File: src/rtl/rs_pipeline_credit_ctrl.sv
// Credit-based flow controller for a fixed-latency relay-station pipeline.
// Upstream ready is gated by credits so the tail FIFO can never overflow.
module rs_pipeline_credit_ctrl #(
   parameter int DATA_WIDTH = 32,
   parameter int LATENCY    = 8,
   parameter int FIFO_DEPTH = 16,
   parameter int CNT_W      = $clog2(FIFO_DEPTH + 1)
) (
   input  logic                  clk,
   input  logic                  reset,
   input  logic                  s_valid,
   output logic                  s_ready,
   input  logic [DATA_WIDTH-1:0] s_data,
   output logic                  pp_in_valid,
   output logic [DATA_WIDTH-1:0] pp_in_data,
   input  logic                  pp_out_valid,
   input  logic [DATA_WIDTH-1:0] pp_out_data,
   output logic                  m_valid,
   input  logic                  m_ready,
   output logic [DATA_WIDTH-1:0] m_data,
   output logic [CNT_W-1:0]      credits,
   output logic [CNT_W-1:0]      fifo_count,
   output logic                  err_overflow,
   output logic                  err_credit
);

   localparam int PTR_W = $clog2(FIFO_DEPTH);
   localparam int DC_W  = $clog2(LATENCY + 1);
   localparam logic [CNT_W-1:0] DEPTH_C = CNT_W'(FIFO_DEPTH);

   typedef enum logic {ST_DRAIN, ST_RUN} state_t;

   state_t                state, state_nxt;
   logic [DC_W-1:0]       drain_cnt;
   logic [DATA_WIDTH-1:0] mem [FIFO_DEPTH];
   logic [PTR_W-1:0]      wr_ptr, rd_ptr;
   logic                  accept, pop, push_req, push, full;

   always_ff @(posedge clk) begin
      if (reset) state <= ST_DRAIN;
      else       state <= state_nxt;
   end

   always_comb begin
      state_nxt = state;
      if (state == ST_DRAIN && drain_cnt == DC_W'(1)) state_nxt = ST_RUN;
   end

   always_comb begin
      s_ready = (state == ST_RUN) && (credits != '0);
   end

   // Drain flushes whatever the unreset pipeline still holds.
   always_ff @(posedge clk) begin
      if (reset)
         drain_cnt <= DC_W'(LATENCY);
      else if (state == ST_DRAIN && drain_cnt != '0)
         drain_cnt <= drain_cnt - DC_W'(1);
   end

   assign accept      = s_valid && s_ready;
   assign pp_in_valid = accept;
   assign pp_in_data  = s_data;

   assign full     = (fifo_count == DEPTH_C);
   assign m_valid  = (fifo_count != '0);
   assign m_data   = mem[rd_ptr];
   assign pop      = m_valid && m_ready;
   assign push_req = pp_out_valid && (state == ST_RUN);
   // A push into a full FIFO is legal only when a pop frees the slot this cycle.
   assign push     = push_req && (!full || pop);

   always_ff @(posedge clk) begin
      if (push) mem[wr_ptr] <= pp_out_data;
   end

   always_ff @(posedge clk) begin
      if (reset) begin
         wr_ptr     <= '0;
         rd_ptr     <= '0;
         fifo_count <= '0;
      end else begin
         if (push) wr_ptr <= wr_ptr + PTR_W'(1);
         if (pop)  rd_ptr <= rd_ptr + PTR_W'(1);
         fifo_count <= fifo_count + CNT_W'(push) - CNT_W'(pop);
      end
   end

   always_ff @(posedge clk) begin
      if (reset) begin
         credits      <= DEPTH_C;
         err_credit   <= 1'b0;
         err_overflow <= 1'b0;
      end else begin
         unique case ({accept, pop})
            2'b10: begin
               if (credits == '0) err_credit <= 1'b1;
               else               credits    <= credits - CNT_W'(1);
            end
            2'b01: begin
               if (credits == DEPTH_C) err_credit <= 1'b1;
               else                    credits    <= credits + CNT_W'(1);
            end
            default: ;
         endcase
         if (push_req && full && !pop) err_overflow <= 1'b1;
      end
   end

endmodule

File: config.mk
export PLATFORM = ihp-sg13g2
export DESIGN_NAME = rs_pipeline_credit_ctrl
export DESIGN_NICKNAME = d
export VERILOG_FILES = /design/src/rtl/rs_pipeline_credit_ctrl.sv
export SDC_FILE = /design/constraint.sdc
export NUM_CORES = 1
export LEC_CHECK = 0
export BUFFER_PORTS_ARGS = -buffer_cell sg13g2_buf_2
export CAP_MARGIN = 20
export CORE_MARGIN = 22
export CORE_UTILIZATION = 56
export CTS_CLUSTER_DIAMETER = 100
export DETAILED_ROUTE_END_ITERATION = 6
export GPL_TIMING_DRIVEN = 0
export HOLD_SLACK_MARGIN = 0.03
export PLACE_DENSITY = 0.83
export SYNTH_ARGS = -nofsm -noshare
export SYNTH_HDL_FRONTEND = slang
export SYNTH_SLANG_ARGS = --single-unit
File: constraint.sdc
create_clock -name clk -period 2.2 [get_ports clk]
set_input_delay 0.33 -clock clk [delete_from_list [all_inputs] [get_ports clk]]
set_output_delay 0.33 -clock clk [all_outputs]
set_load 0.01 [all_outputs]
File: ihp-sg13g2_excerpts/config.mk
# Excerpt of ihp-sg13g2/config.mk
# A value set with ?= is a default, which the design's own settings replace.
export DONT_USE_CELLS += \
sg13g2_lgcp_1 \
sg13g2_sighold \
sg13g2_slgcp_1 \
sg13g2_dfrbp_2
export CORE_MARGIN ?= 17.5
export PLACE_DENSITY ?= 0.65
export MIN_ROUTING_LAYER    ?= Metal2
export MAX_ROUTING_LAYER    ?= Metal5
File: ihp-sg13g2_excerpts/tech.lef
# Excerpt of ihp-sg13g2/lef/sg13g2_tech.lef
LAYER Metal1
  TYPE ROUTING ;
  DIRECTION HORIZONTAL ;
  PITCH 0.42 ;
  WIDTH 0.16 ;
END Metal1
LAYER Metal2
  TYPE ROUTING ;
  DIRECTION VERTICAL ;
  PITCH 0.48 ;
  WIDTH 0.20 ;
END Metal2
LAYER Metal3
  TYPE ROUTING ;
  DIRECTION HORIZONTAL ;
  PITCH 0.42 ;
  WIDTH 0.20 ;
END Metal3
LAYER Metal4
  TYPE ROUTING ;
  DIRECTION VERTICAL ;
  PITCH 0.48 ;
  WIDTH 0.20 ;
END Metal4
LAYER Metal5
  TYPE ROUTING ;
  DIRECTION HORIZONTAL ;
  PITCH 0.42 ;
  WIDTH 0.20 ;
END Metal5
# Excerpt of ihp-sg13g2/lef/sg13g2_stdcell.lef
SITE CoreSite
  CLASS CORE ;
  SIZE 0.48 BY 3.78 ;
END CoreSite
File: ihp-sg13g2_excerpts/setRC.tcl
# Excerpt of ihp-sg13g2/setRC.tcl
# Resistance in kohm and capacitance in pF, per um of wire. Final timing uses extracted values instead.
set_layer_rc -layer Metal2 -resistance 2.53519E-03 -capacitance 1.69121E-04
set_layer_rc -layer Metal3 -resistance 1.54329E-03 -capacitance 1.82832E-04
set_layer_rc -layer Metal4 -resistance 6.31424E-04 -capacitance 1.66454E-04
set_layer_rc -layer Metal5 -resistance 6.84051E-04 -capacitance 8.57431E-05
set_wire_rc -signal -resistance 2.07259E-03 -capacitance 1.73072E-04
set_wire_rc -clock -resistance 2.48603E-03 -capacitance 1.44812E-04
File: ihp-sg13g2_excerpts/cells.lib
/* Excerpt of the cell library that the flow read, with its values unchanged. Cells: for some kinds
   of gate, the type with the most total area after synthesis of the first run. Some cells of the
   worst setup path after layout of the first run are included. Some of that path's arcs have their
   delay table, in full. Of an arc's conditions, only those that set its delay on the path are kept.
   Further tables are examples, with their first few index points only. Other cells, attributes and
   tables are omitted. */
/* ihp-sg13g2/lib/sg13g2_stdcell_typ_1p20V_25C.lib */
library (sg13g2_stdcell_typ_1p20V_25C) {
  delay_model : table_lookup;
  capacitive_load_unit (1,pf);
  leakage_power_unit : "1pW";
  time_unit : "1ns";
  voltage_unit : "1V";
  input_threshold_pct_fall : 50;
  input_threshold_pct_rise : 50;
  nom_temperature : 25;
  nom_voltage : 1.2;
  output_threshold_pct_fall : 50;
  output_threshold_pct_rise : 50;
  slew_lower_threshold_pct_fall : 20;
  slew_lower_threshold_pct_rise : 20;
  slew_upper_threshold_pct_fall : 80;
  slew_upper_threshold_pct_rise : 80;
  operating_conditions (sg13g2_stdcell_typ_1p20V_25C) {
    process : 1;
    temperature : 25;
    voltage : 1.2;
  }
  power_lut_template (POWER_7x7ds1) {
    variable_1 : input_transition_time;
    variable_2 : total_output_net_capacitance;
  }
  lu_table_template (TIMING_DELAY_7x7ds1) {
    variable_1 : input_net_transition;
    variable_2 : total_output_net_capacitance;
  }
  power_lut_template (passive_POWER_7x1ds1) {
    variable_1 : input_transition_time;
  }
  cell (sg13g2_buf_16) {
    area : 45.36;
    cell_leakage_power : 1385.39;
    pin (X) {
      direction : "output";
      function : "A";
    }
    pin (A) {
      direction : "input";
      capacitance : 0.0170499;
      rise_capacitance : 0.0173358;
      fall_capacitance : 0.016764;
    }
  }
  cell (sg13g2_buf_2) {
    area : 9.072;
    pin (X) {
      direction : "output";
      function : "A";
      timing () {
        related_pin : "A";
        timing_sense : positive_unate;
        timing_type : combinational;
        cell_fall (TIMING_DELAY_7x7ds1) {
          index_1 ("0.0186, 0.0966, 0.174, 0.3294, 0.6408, 1.263, 2.5074");
          index_2 ("0.001, 0.0468, 0.078, 0.1296, 0.216, 0.36, 0.6");
          values ( \
            "0.0610477, 0.122568, 0.157706, 0.215185, 0.311077, 0.470558, 0.736255", \
            "0.0973287, 0.160149, 0.195372, 0.252816, 0.348678, 0.508213, 0.773823", \
            "0.121182, 0.185907, 0.221283, 0.278717, 0.374545, 0.533945, 0.799671", \
            "0.154834, 0.224317, 0.259635, 0.317004, 0.4127, 0.572011, 0.837483", \
            "0.200369, 0.278554, 0.314848, 0.371552, 0.466412, 0.625818, 0.890958", \
            "0.25536, 0.348347, 0.386094, 0.442896, 0.537948, 0.696205, 0.961124", \
            "0.323575, 0.436744, 0.478766, 0.539276, 0.635419, 0.794093, 1.05872" \
          );
        }
      }
    }
    pin (A) {
      direction : "input";
      capacitance : 0.00261926;
      rise_capacitance : 0.002663;
      fall_capacitance : 0.00257552;
    }
  }
  cell (sg13g2_dfrbpq_1) {
    area : 48.9888;
    cell_leakage_power : 510.516;
    pin (Q) {
      direction : "output";
      function : "IQ";
      timing () {
        related_pin : "CLK";
        timing_sense : non_unate;
        timing_type : rising_edge;
        cell_rise (TIMING_DELAY_7x7ds1) {
          index_1 ("0.0186, 0.0966, 0.174, 0.3294, 0.6408, 1.263, 2.5074");
          index_2 ("0.001, 0.0234, 0.039, 0.0648, 0.108, 0.18, 0.3");
          values ( \
            "0.156312, 0.221556, 0.264872, 0.336742, 0.456284, 0.655461, 0.98727", \
            "0.193883, 0.259702, 0.303134, 0.374646, 0.494267, 0.693571, 1.02603", \
            "0.219552, 0.28525, 0.328671, 0.400172, 0.519756, 0.718981, 1.05283", \
            "0.258003, 0.323679, 0.367198, 0.438686, 0.558207, 0.75734, 1.0894", \
            "0.313349, 0.378983, 0.422406, 0.494019, 0.613563, 0.812697, 1.14462", \
            "0.389671, 0.455303, 0.498808, 0.570266, 0.689911, 0.889149, 1.22102", \
            "0.492522, 0.55849, 0.601935, 0.673454, 0.793027, 0.992345, 1.32417" \
          );
        }
      }
    }
    pin (CLK) {
      direction : "input";
      capacitance : 0.00276968;
      rise_capacitance : 0.00296935;
      fall_capacitance : 0.00253673;
      internal_power () {
        rise_power (passive_POWER_7x1ds1) {
          index_1 ("0.0186, 0.0966, 0.174");
          values ( \
            "0.0110468, 0.0106605, 0.0106869" \
          );
        }
      }
    }
    pin (D) {
      direction : "input";
      capacitance : 0.00141962;
      rise_capacitance : 0.00140953;
      fall_capacitance : 0.00142972;
    }
    pin (RESET_B) {
      direction : "input";
      capacitance : 0.00508666;
      rise_capacitance : 0.00509659;
      fall_capacitance : 0.00507838;
    }
    ff (IQ,IQN) {
      clear : "RESET_B'";
      clocked_on : "CLK";
      next_state : "D";
    }
  }
  cell (sg13g2_mux2_1) {
    area : 18.144;
    cell_leakage_power : 246.339;
    pin (X) {
      direction : "output";
      function : "(!S*A0)+(S*A1)";
      internal_power () {
        related_pin : "S";
        rise_power (POWER_7x7ds1) {
          index_1 ("0.0186, 0.0966, 0.174");
          index_2 ("0.001, 0.0234");
          values ( \
            "0.00907677, 0.00945737", \
            "0.00898543, 0.00934673", \
            "0.00895423, 0.00924473" \
          );
        }
      }
    }
    pin (A0) {
      direction : "input";
      capacitance : 0.00278055;
      rise_capacitance : 0.00282301;
      fall_capacitance : 0.00273808;
    }
    pin (A1) {
      direction : "input";
      capacitance : 0.00288461;
      rise_capacitance : 0.0029269;
      fall_capacitance : 0.00284232;
    }
    pin (S) {
      direction : "input";
      capacitance : 0.00505031;
      rise_capacitance : 0.00509659;
      fall_capacitance : 0.00500403;
    }
  }
  cell (sg13g2_mux4_1) {
    area : 38.1024;
    pin (X) {
      direction : "output";
      function : "(A0*(!S0*!S1))+(A1*(S0*!S1))+(A2*(!S0*S1))+(A3*(S0*S1))";
      timing () {
        related_pin : "S0";
        timing_sense : negative_unate;
        timing_type : combinational;
        when : "(A2 * !A3 * S1)";
        cell_fall (TIMING_DELAY_7x7ds1) {
          index_1 ("0.0186, 0.0966, 0.174, 0.3294, 0.6408, 1.263, 2.5074");
          index_2 ("0.001, 0.0234, 0.039, 0.0648, 0.108, 0.18, 0.3");
          values ( \
            "0.194835, 0.275779, 0.316005, 0.376246, 0.473544, 0.633285, 0.898353", \
            "0.234428, 0.315231, 0.355565, 0.416041, 0.513167, 0.672991, 0.938279", \
            "0.259685, 0.3404, 0.380296, 0.440952, 0.538142, 0.697789, 0.963171", \
            "0.296848, 0.377372, 0.417106, 0.477745, 0.574825, 0.734406, 0.999884", \
            "0.352369, 0.433161, 0.472763, 0.533236, 0.630368, 0.789764, 1.05485", \
            "0.432988, 0.514317, 0.554269, 0.61458, 0.711835, 0.871289, 1.13639", \
            "0.545097, 0.628162, 0.66899, 0.729649, 0.827378, 0.987331, 1.25271" \
          );
        }
      }
    }
    pin (A0) {
      direction : "input";
      capacitance : 0.0027824;
      rise_capacitance : 0.00282588;
      fall_capacitance : 0.00273892;
    }
    pin (A1) {
      direction : "input";
      capacitance : 0.00275974;
      rise_capacitance : 0.00280055;
      fall_capacitance : 0.00271894;
    }
    pin (A2) {
      direction : "input";
      capacitance : 0.00278105;
      rise_capacitance : 0.0028228;
      fall_capacitance : 0.0027393;
    }
    pin (A3) {
      direction : "input";
      capacitance : 0.00284281;
      rise_capacitance : 0.00288339;
      fall_capacitance : 0.00280222;
    }
    pin (S0) {
      direction : "input";
      capacitance : 0.00824878;
      rise_capacitance : 0.00983066;
      fall_capacitance : 0.0066669;
    }
    pin (S1) {
      direction : "input";
      capacitance : 0.00501805;
      rise_capacitance : 0.0050733;
      fall_capacitance : 0.0049628;
    }
  }
}
# --- The excerpt's cells in the synthesized netlist of the first run ---
synth_cells_by_type:
  columns: ["cell_type", "count", "total_area_um2"]
  rows:
  - ["dfrbpq_1", 541, 26502.9]
  - ["mux2_1", 518, 9398.6]
  - ["mux4_1", 160, 6096.4]
  - ["buf_16", 23, 1043.3]
  - ["buf_2", 48, 435.5]
  - ["types not in the excerpt (33)", 304, 3338.5]
  - ["total", 1594, 46815.1]

# --- Slew, load and delay along the final worst setup path of the first run ---
# With extracted wires. A load is pins plus wire; the timer also models wire resistance, so a delay can differ from the table's value at that load.
layout_path_start:
  kind: "register to output"
  launch_clk_at_ns: 0.3214
layout_arcs:
  columns: ["cell_type", "pins", "edge_in_out", "input_wire_delay_ns", "in_slew_ns", "load_cap_pF", "arc_delay_ns", "out_arrival_ns"]
  rows:
  - ["dfrbpq_1", "CLK->Q", "rise->rise", 0.0000, 0.0248, 0.0053, 0.1719, 0.4933]
  - ["buf_1", "A->X", "rise->rise", 0.0000, 0.0327, 0.0226, 0.1189, 0.6122]
  - ["buf_4", "A->X", "rise->rise", 0.0005, 0.0991, 0.0442, 0.1489, 0.7616]
  - ["buf_8", "A->X", "rise->rise", 0.0007, 0.0606, 0.1222, 0.1197, 0.8820]
  - ["buf_4", "A->X", "rise->rise", 0.0007, 0.0741, 0.0451, 0.1363, 1.0189]
  - ["buf_8", "A->X", "rise->rise", 0.0007, 0.0608, 0.1178, 0.1202, 1.1398]
  - ["mux4_1", "S0->X", "rise->fall", 0.0023, 0.0714, 0.0107, 0.2566, 1.3987]
  - ["mux4_1", "A1->X", "fall->fall", 0.0002, 0.0608, 0.0233, 0.2569, 1.6558]
  - ["buf_2", "A->X", "fall->fall", 0.0008, 0.0989, 0.0125, 0.1138, 1.7704]
layout_capture:
  arrival_time_ns: 1.7706
  required_time_ns: 1.8700
  setup_slack_ns: 0.0994

==> results.cfg, run 1 <==
[placed_design]
portBuffers = 82
dp.final_hpwl_um = 68100
pre_cts_slack_ns = -0.363
gp_congestion = 0.548

[timing]
fin_ws_ns = 0.0994
clock.fmax_mhz = 476
finalSetupViolCount = 0
rsz0062_at_grt = false
finClkSkew_ns = 0.00753
drv_fanout = 1
hold_violations = 0
worst_pin_slew_ns = 0.489
finalCriticalPeriod_ns = 2.10
relSlewSlack_pct = 80.5
finalCritPeriodShare_pct = 95.5
slew_viol_final = 0

[final_layout]
diodes = 0
final_layout_size_suffix_gt1_share_pct = 14.8
fin_nets = 2492
final_util_pct = 68.7
area_growth_pct = 21.9

[pwr]
internal_power_w = 0.0224
vdd_ir_drop_max_mv = 9.33
power_switching_w = 0.00496
p_clk_share_pct = 34.6
p_leak_nw = 2110
power.density_mw_per_mm2 = 481
p_seq_share_pct = 51.8
swShare_pct = 18.1
p_total_w = 0.0274
power_frac_comb_pct = 13.6

[synth]
synth-seq-cells = 541
ys_types = 38
synth_area_per_cell_um2 = 29.4
synth_ff_type = dfrbpq_1
yosysSeqAreaShare_pct = 56.6
synth_area_mm2 = 0.0468
syn_inst = 1594
synth_warnings = 1

[clock_network]
clock_tree.root_cell = buf_16
cts_buffer_depth = 3
cts_buffers = 85
ctsHoldBuffers = 0
cts.clk_slew.worst_paths_ns = 0.02
cts_setup_buffers = 0
cts.sinks = 541
insertion_delay_ns = 0.33
cts_max_level = 4
cts_tree = built

[grt]
antenna_found_initial = 0
grt_pass1_vias = 16500
overflow = 0
grt.total_usage_pct = 10.9
grt_start_max_net_pins = 17
grt_pass1_wl_um = 137000

[critical_path]
slowest_delay_ns = 0.26
crit_required_ns = 1.87
cp_max_fo = 8
start_kind = register
crit_chain = buf_1, buf_4, buf_8, buf_4, buf_8, mux4_1, mux4_1, buf_2
critPathArrivalTime_ns = 1.77
cp-end-kind = output pin
r2r-start = state
critical_path_class = register to output pin
worst_path_max_delay_cell = mux4_1

[floorplanning]
rows = 76
start_util_pct = 56.4
fp.dieH_um = 333
die_area_mm2 = 0.111
tap_cells = 0
num_io_pins = 148
die_w_um = 333
coreArea_mm2 = 0.0830

[hold_path]
hold_start = reset
min_path_type = input pin to register

[routing]
viasPerCell = 6.18
initialDrtViolationCount = 794
wl_per_cell_um = 38.4
drc = 0
postRouteAntennaNets = 0
drtPass1Iterations = 4
vias = 15000
metal3_length_um = 40100
wl_metal4_um = 2270
drt-metal2-wl_um = 51200
routed_wl_um = 93500

[status]
status = finished, violations left
violations = fanout limit

[run]
max_cap_violations = 0
[sequential cells by signal (all words and copies together), names as in the netlist, named ones only]
register and count:
mem 512, credits 5, fifo_count 5, drain_cnt 4, rd_ptr 4, wr_ptr 4
err_credit 1, err_overflow 1, state 1
[metrics by stage]
| step | setup TNS (ns) | area, um^2 | cells | hold slack (ns) |
|---|---|---|---|---|
| 3_5_place_dp | -4.66 | 52300 | 2336 | 0.290 |
| 2_1_floorplan | 0 | 50700 | 2134 | 0.295 |
| 4_1_cts | 0 | 57000 | 2434 | 0.191 |
| 5_1_grt | 0 | 57100 | 2434 | 0.191 |
| 6_report | 0 | 57100 | 2434 | 0.232 |
| 3_3_place_gp | 0 | 51500 | 2216 | 0.289 |
[layer usage]
layer	vias up	GRT usage, %	part of all wire [%]
Metal4	0	0.276	2.4
Metal1	7551	-	-
Metal2	7224	27.4	55
Metal5	-	0	0
Metal3	260	17.0	43
[power groups by stage]
stage | registers [W] | clock network [W] | logic, W
final | 0.0142 | 0.00947 | 0.00373
after global routing | 0.0142 | 0.00983 | 0.00398
after CTS | 0.0142 | 0.00948 | 0.00371
after detailed placement | 0.0143 | 0 | 0.00366
after global placement | 0.0143 | 0 | 0.00350
after floorplan | 0.0143 | 0 | 0.00251
[cell usage after synthesis (3+ instances only)]
cell type | count | share of area (%)
inv_1 | 8 | 0.093
xor2_1 | 4 | 0.12
buf_1 | 102 | 1.6
nor2_1 | 22 | 0.34
nand2b_1 | 4 | 0.078
and3_1 | 3 | 0.081
and2_1 | 4 | 0.078
buf_8 | 39 | 2.0
buf_16 | 23 | 2.2
nor2b_1 | 6 | 0.12
nand2_2 | 6 | 0.14
buf_4 | 15 | 0.47
nand4_1 | 4 | 0.093
nor3_2 | 6 | 0.21
nand2_1 | 14 | 0.22
mux2_1 | 518 | 20
nor3_1 | 9 | 0.17
a21o_1 | 4 | 0.11
mux4_1 | 160 | 13
nand3_1 | 9 | 0.17
o21ai_1 | 7 | 0.14
a21oi_1 | 15 | 0.29
xnor2_1 | 6 | 0.19
buf_2 | 48 | 0.93
dfrbpq_1 | 541 | 57
[area by class of cell]
type | instances | area [um^2]
plain buffers | 227 | 3370
clock buffers | 98 | 4420
fillers | 3269 | 26000
inverters | 10 | 61.7
multi-input cells | 815 | 16900
flip-flops and latches | 541 | 26500
tie cells | 541 | 3930
repair buffers | 202 | 1880
[cell usage in the layout (no fill, tap or decap), types with 7 or more instances in the layout]
cell,instances
a21oi_1,15
buf_1,188
buf_16,120
buf_2,144
buf_4,23
buf_8,52
dfrbpq_1,541
inv_1,8
mux2_1,518
mux4_1,160
nand2_1,14
nand3_1,9
nor2_1,22
nor3_1,9
o21ai_1,7
tiehi,541
[final timing paths]
path	slack [ns]	cells past startpoint	end
worst max-delay path	0.1	8	m_data[11]
worst min-delay path	0.23	3	credits[1]
worst max register to register	0.17	11	mem[11][9]
worst min register to register	0.30	2	err_overflow
[repair_timing]
| item | 4_1_cts | 5_1_grt |
|---|---|---|
| cloned | 0 | 0 |
| setup endpoints to repair | 30 | 14 |
| resized for setup | 52 | 14 |
| endpoints found under the hold margin | 0 | 0 |
| pin swaps | 0 | 0 |
[critical path, delay by kind of cell, from the launching register on]
family	cells	cell delay, ns
buf+inv	6	0.76
mux	2	0.52
flops	1	0.17
[logic make-up (layout without fill, tap and decap cells)]
| kind of cell | Yosys count | count (layout) | synth area share [%] |
|---|---|---|---|
| AO/OA/AOI/OAI | 32 | 32 | 0.713 |
| XOR/XNOR | 10 | 10 | 0.310 |
| buffers and inverters | 237 | 537 | 7.30 |
| flip-flops | 541 | 541 | 56.6 |
| multiplexers | 678 | 678 | 33.1 |
| other | 1 | 541 | 0.0155 |
| AND/OR/NAND/NOR | 95 | 95 | 1.95 |
Power figures use the tool's default switching activity.
==> run 2, diff against run 1 <==
Settings changed: ABC_AREA set to 1, BUFFER_PORTS_ARGS -buffer_cell sg13g2_buf_2 to not set, DONT_BUFFER_PORTS set to 1, PLACE_DENSITY 0.83 to 0.81.
==> run 2 against run 1 <==
The flow still finishes with violations (fanout limit); sequential power hardly changed; die area is 2.7% higher; sequential share of layout area is 1.8 points lower; synthesized area is 3.1% higher; setup slack worse by 0.023 ns; power is 1.2% higher; largest power group unchanged.
==> results.cfg, run 2 <==
[status]
status = finished, violations left
violations = fanout limit

[final_layout]
diodes = 0
fin_nets = 4004
fin_cells = 3946
layout_common_cells = o21ai_1, nand2_1, dfrbpq_1, tiehi, nand3_1
final_layout_size_suffix_gt1_share_pct = 10.8
regMostFlops = mem
final_common_cell = o21ai_1
largest_reg_flops = 512
fillers = 3941
largestRegisters = mem: 512 flops, credits: 5 flops, fifo_count: 5 flops
area_growth_pct = 23.0

[timing]
relSlewSlack_pct = 84.2
hold_violations = 0
finalCritPeriodShare_pct = 96.5
finClkSkew_ns = 0.00854
fin_ws_ns = 0.0763
finalCriticalPeriod_ns = 2.12
rsz0062_at_grt = true
worst_pin_slew_ns = 0.396
drv_fanout = 1
finalSetupViolCount = 0
slew_viol_final = 0
clock.fmax_mhz = 471

[pwr]
power_frac_comb_pct = 14.6
internal_power_w = 0.0216
p_clk_share_pct = 34.7
swShare_pct = 22.0
vdd_ir_drop_max_mv = 14.3
power_switching_w = 0.00610
p_leak_nw = 2020
p_seq_share_pct = 50.7
power.density_mw_per_mm2 = 467

[hold_path]
hold-path-endpoint = mem[15][28]
min_path_type = input pin to register
holdPathStages = 2
hold_start = pp_out_data[28]

[critical_path]
crit_buf_inv = 6
critical_path_class = register to output pin
worst_path_max_delay_cell = buf_1
r2r_cells = 13
slowest_delay_ns = 0.22
cp_max_fo = 8
r2r-start = fifo_count[2]
regToRegSetupSlack_ns = 0.09
crit_required_ns = 1.87
crit_top_cell = buf_2
cp-end-kind = output pin
r2r-end = mem[14][12]
critical-path-top-delay-family = buffers and inverters
start_kind = register
path_depth = 9
crit_chain = buf_2, inv_1, buf_2, buf_2, buf_1, buf_4, nand3_1, nand3_1, a22oi_1
critPathArrivalTime_ns = 1.79

[synth]
synth_ff_type = dfrbpq_1
synthTopCellsByCount = nand2_1, o21ai_1, dfrbpq_1, nand3_1, inv_1
synth_most_common_cell = nand2_1
synthTopCellsByArea = dfrbpq_1, o21ai_1, nand2_1, nand3_1, a21oi_1
synth_area_per_cell_um2 = 15.8
synth_warnings = 1
ys_types = 30
netlist.area_leader.share_pct = 54.9
yosys.area.top_type = dfrbpq_1
syn_inst = 3055
yosysSeqAreaShare_pct = 54.9
synth-seq-cells = 541
synth_area_mm2 = 0.0483

[routing]
routed_wl_um = 155000
drc = 0
initialDrtViolationCount = 2992
wl_per_cell_um = 39.2
viasPerCell = 6.55
postRouteAntennaNets = 0
vias = 25900
drtPass1Iterations = 5

[floorplanning]
die_area_mm2 = 0.114
coreArea_mm2 = 0.0854
start_util_pct = 56.6
die_w_um = 338
fp.dieH_um = 338
num_io_pins = 148
tap_cells = 0
rows = 77

[clock_network]
cts_max_level = 4
cts_buffers = 85
cts_buffer_depth = 3
ctsHoldBuffers = 0
cts_setup_buffers = 0
cts_tree = built
cts.clk_slew.worst_paths_ns = 0.02
clock_tree.root_cell = buf_16
insertion_delay_ns = 0.33
cts.sinks = 541

[placed_design]
pre_cts_slack_ns = -0.169
gp_congestion = 0.519
placed_cells = 3848
portBuffers = 0
dp.final_hpwl_um = 120000

[grt]
use_metal3_pct = 27.6
antenna_found_initial = 0
grt_pass1_wl_um = 211000
grt_pass1_vias = 24000
grt_start_max_net_pins = 17
grt_busiest_layer = Metal2
use_metal4_pct = 4.26
metal2_usage_pct = 37.8
overflow = 0
grt.total_usage_pct = 17.3

[run]
max_cap_violations = 0
==> run 2: cell count changes in the layout (fill, tap and decap cells not counted), sizes merged, moves of 4 or more <==
cell / before / now
nor2: 23 / 45
mux4: 160 / 0
buf: 527 / 646
a21o: 5 / 0
nand3: 9 / 302
mux2: 518 / 0
a21oi: 17 / 181
and2: 4 / 23
nand2b: 4 / 128
nand2: 20 / 660
a22oi: 1 / 12
nor3: 15 / 11
inv: 10 / 197
o21ai: 7 / 639
==> run 2: power groups by stage <==
| stage | clock (W) | combinational [W] | sequential (W) |
|---|---|---|---|
| after floorplan | 0 | 0.00230 | 0.0141 |
| after global placement | 0 | 0.00335 | 0.0142 |
| after detailed placement | 0 | 0.00369 | 0.0142 |
| after CTS | 0.00951 | 0.00382 | 0.0141 |
| after global routing | 0.00985 | 0.00432 | 0.0141 |
| final | 0.00963 | 0.00405 | 0.0141 |
==> run 2: logic make-up (layout without fill, tap and decap cells) <==
family / after synthesis / count (layout) / share of synthesized area [%]
simple gates: 1183 / 1183 / 19.9
compound gates: 832 / 832 / 15.7
flops: 541 / 541 / 54.9
buf+inv: 492 / 843 / 9.32
xor+xnor: 6 / 6 / 0.180
other cells: 1 / 541 / 0.0150
==> run 2: how the worst max path moves through the flow <==
| stage | startpoint | end | slack, ns |
|---|---|---|---|
| 2_1_floorplan | credits[0] | credits[4] | 0.91 |
| 3_3_place_gp | register | m_data[13] | 0.18 |
| 3_5_place_dp | register | m_data[27] | -0.17 |
| 5_1_grt | register | m_data[9] | -0.02 |
| 6_report | register | m_data[9] | 0.08 |
| 4_1_cts | register | m_data[31] | 0.0002 |
==> run 2: layout make-up <==
class | instances | area [um^2] | area share (%)
sequential | 541 | 26500 | 44.6
clock buffer | 98 | 4420 | 7.45
buffer | 295 | 3590 | 6.05
multi-input combinational | 2021 | 17300 | 29.1
tie | 541 | 3930 | 6.61
timing repair buffer | 253 | 2570 | 4.32
inverter | 197 | 1090 | 1.83
==> run 2: worst register-to-register path: stages (launching register included) <==
cell      delay (ns)
dfrbpq_1        0.23
buf_16          0.11
nor2_2          0.07
nand3_1         0.15
nor2_2          0.12
nor3_1          0.07
buf_4           0.10
nand3_1         0.06
buf_8           0.10
buf_1           0.23
buf_2           0.19
buf_1           0.34
nand2_1         0.14
o21ai_1         0.07
==> run 2: stage by stage <==
step / TNS (ns) / power (W) / cell area [um^2] / util (%) / hold WS, ns
6_report: 0 / 0.0277 / 59400 / 69.6 / 0.0988
5_1_grt: -0.0484 / 0.0283 / 59400 / 69.6 / 0.0539
4_1_cts: 0 / 0.0274 / 58900 / 69.0 / 0.0410
3_5_place_dp: -2.26 / 0.0179 / 54000 / 63.3 / 0.279
3_3_place_gp: 0 / 0.0175 / 52200 / 61.1 / 0.272
2_1_floorplan: 0 / 0.0164 / 52200 / - / 0.257
==> run 2: repair_timing <==
| action | CTS | global route |
|---|---|---|
| endpoints found under the hold margin | 0 | 0 |
| gates resized for setup | 160 | 90 |
| pin swaps | 7 | 12 |
| endpoints found under the setup margin | 60 | 232 |
==> run 2: per-layer routing <==
metal	routed length, um	up-vias
Metal4	22600	301
Metal1	-	11700
Metal2	61500	11700
Metal3	66600	2146
Metal5	4020	-
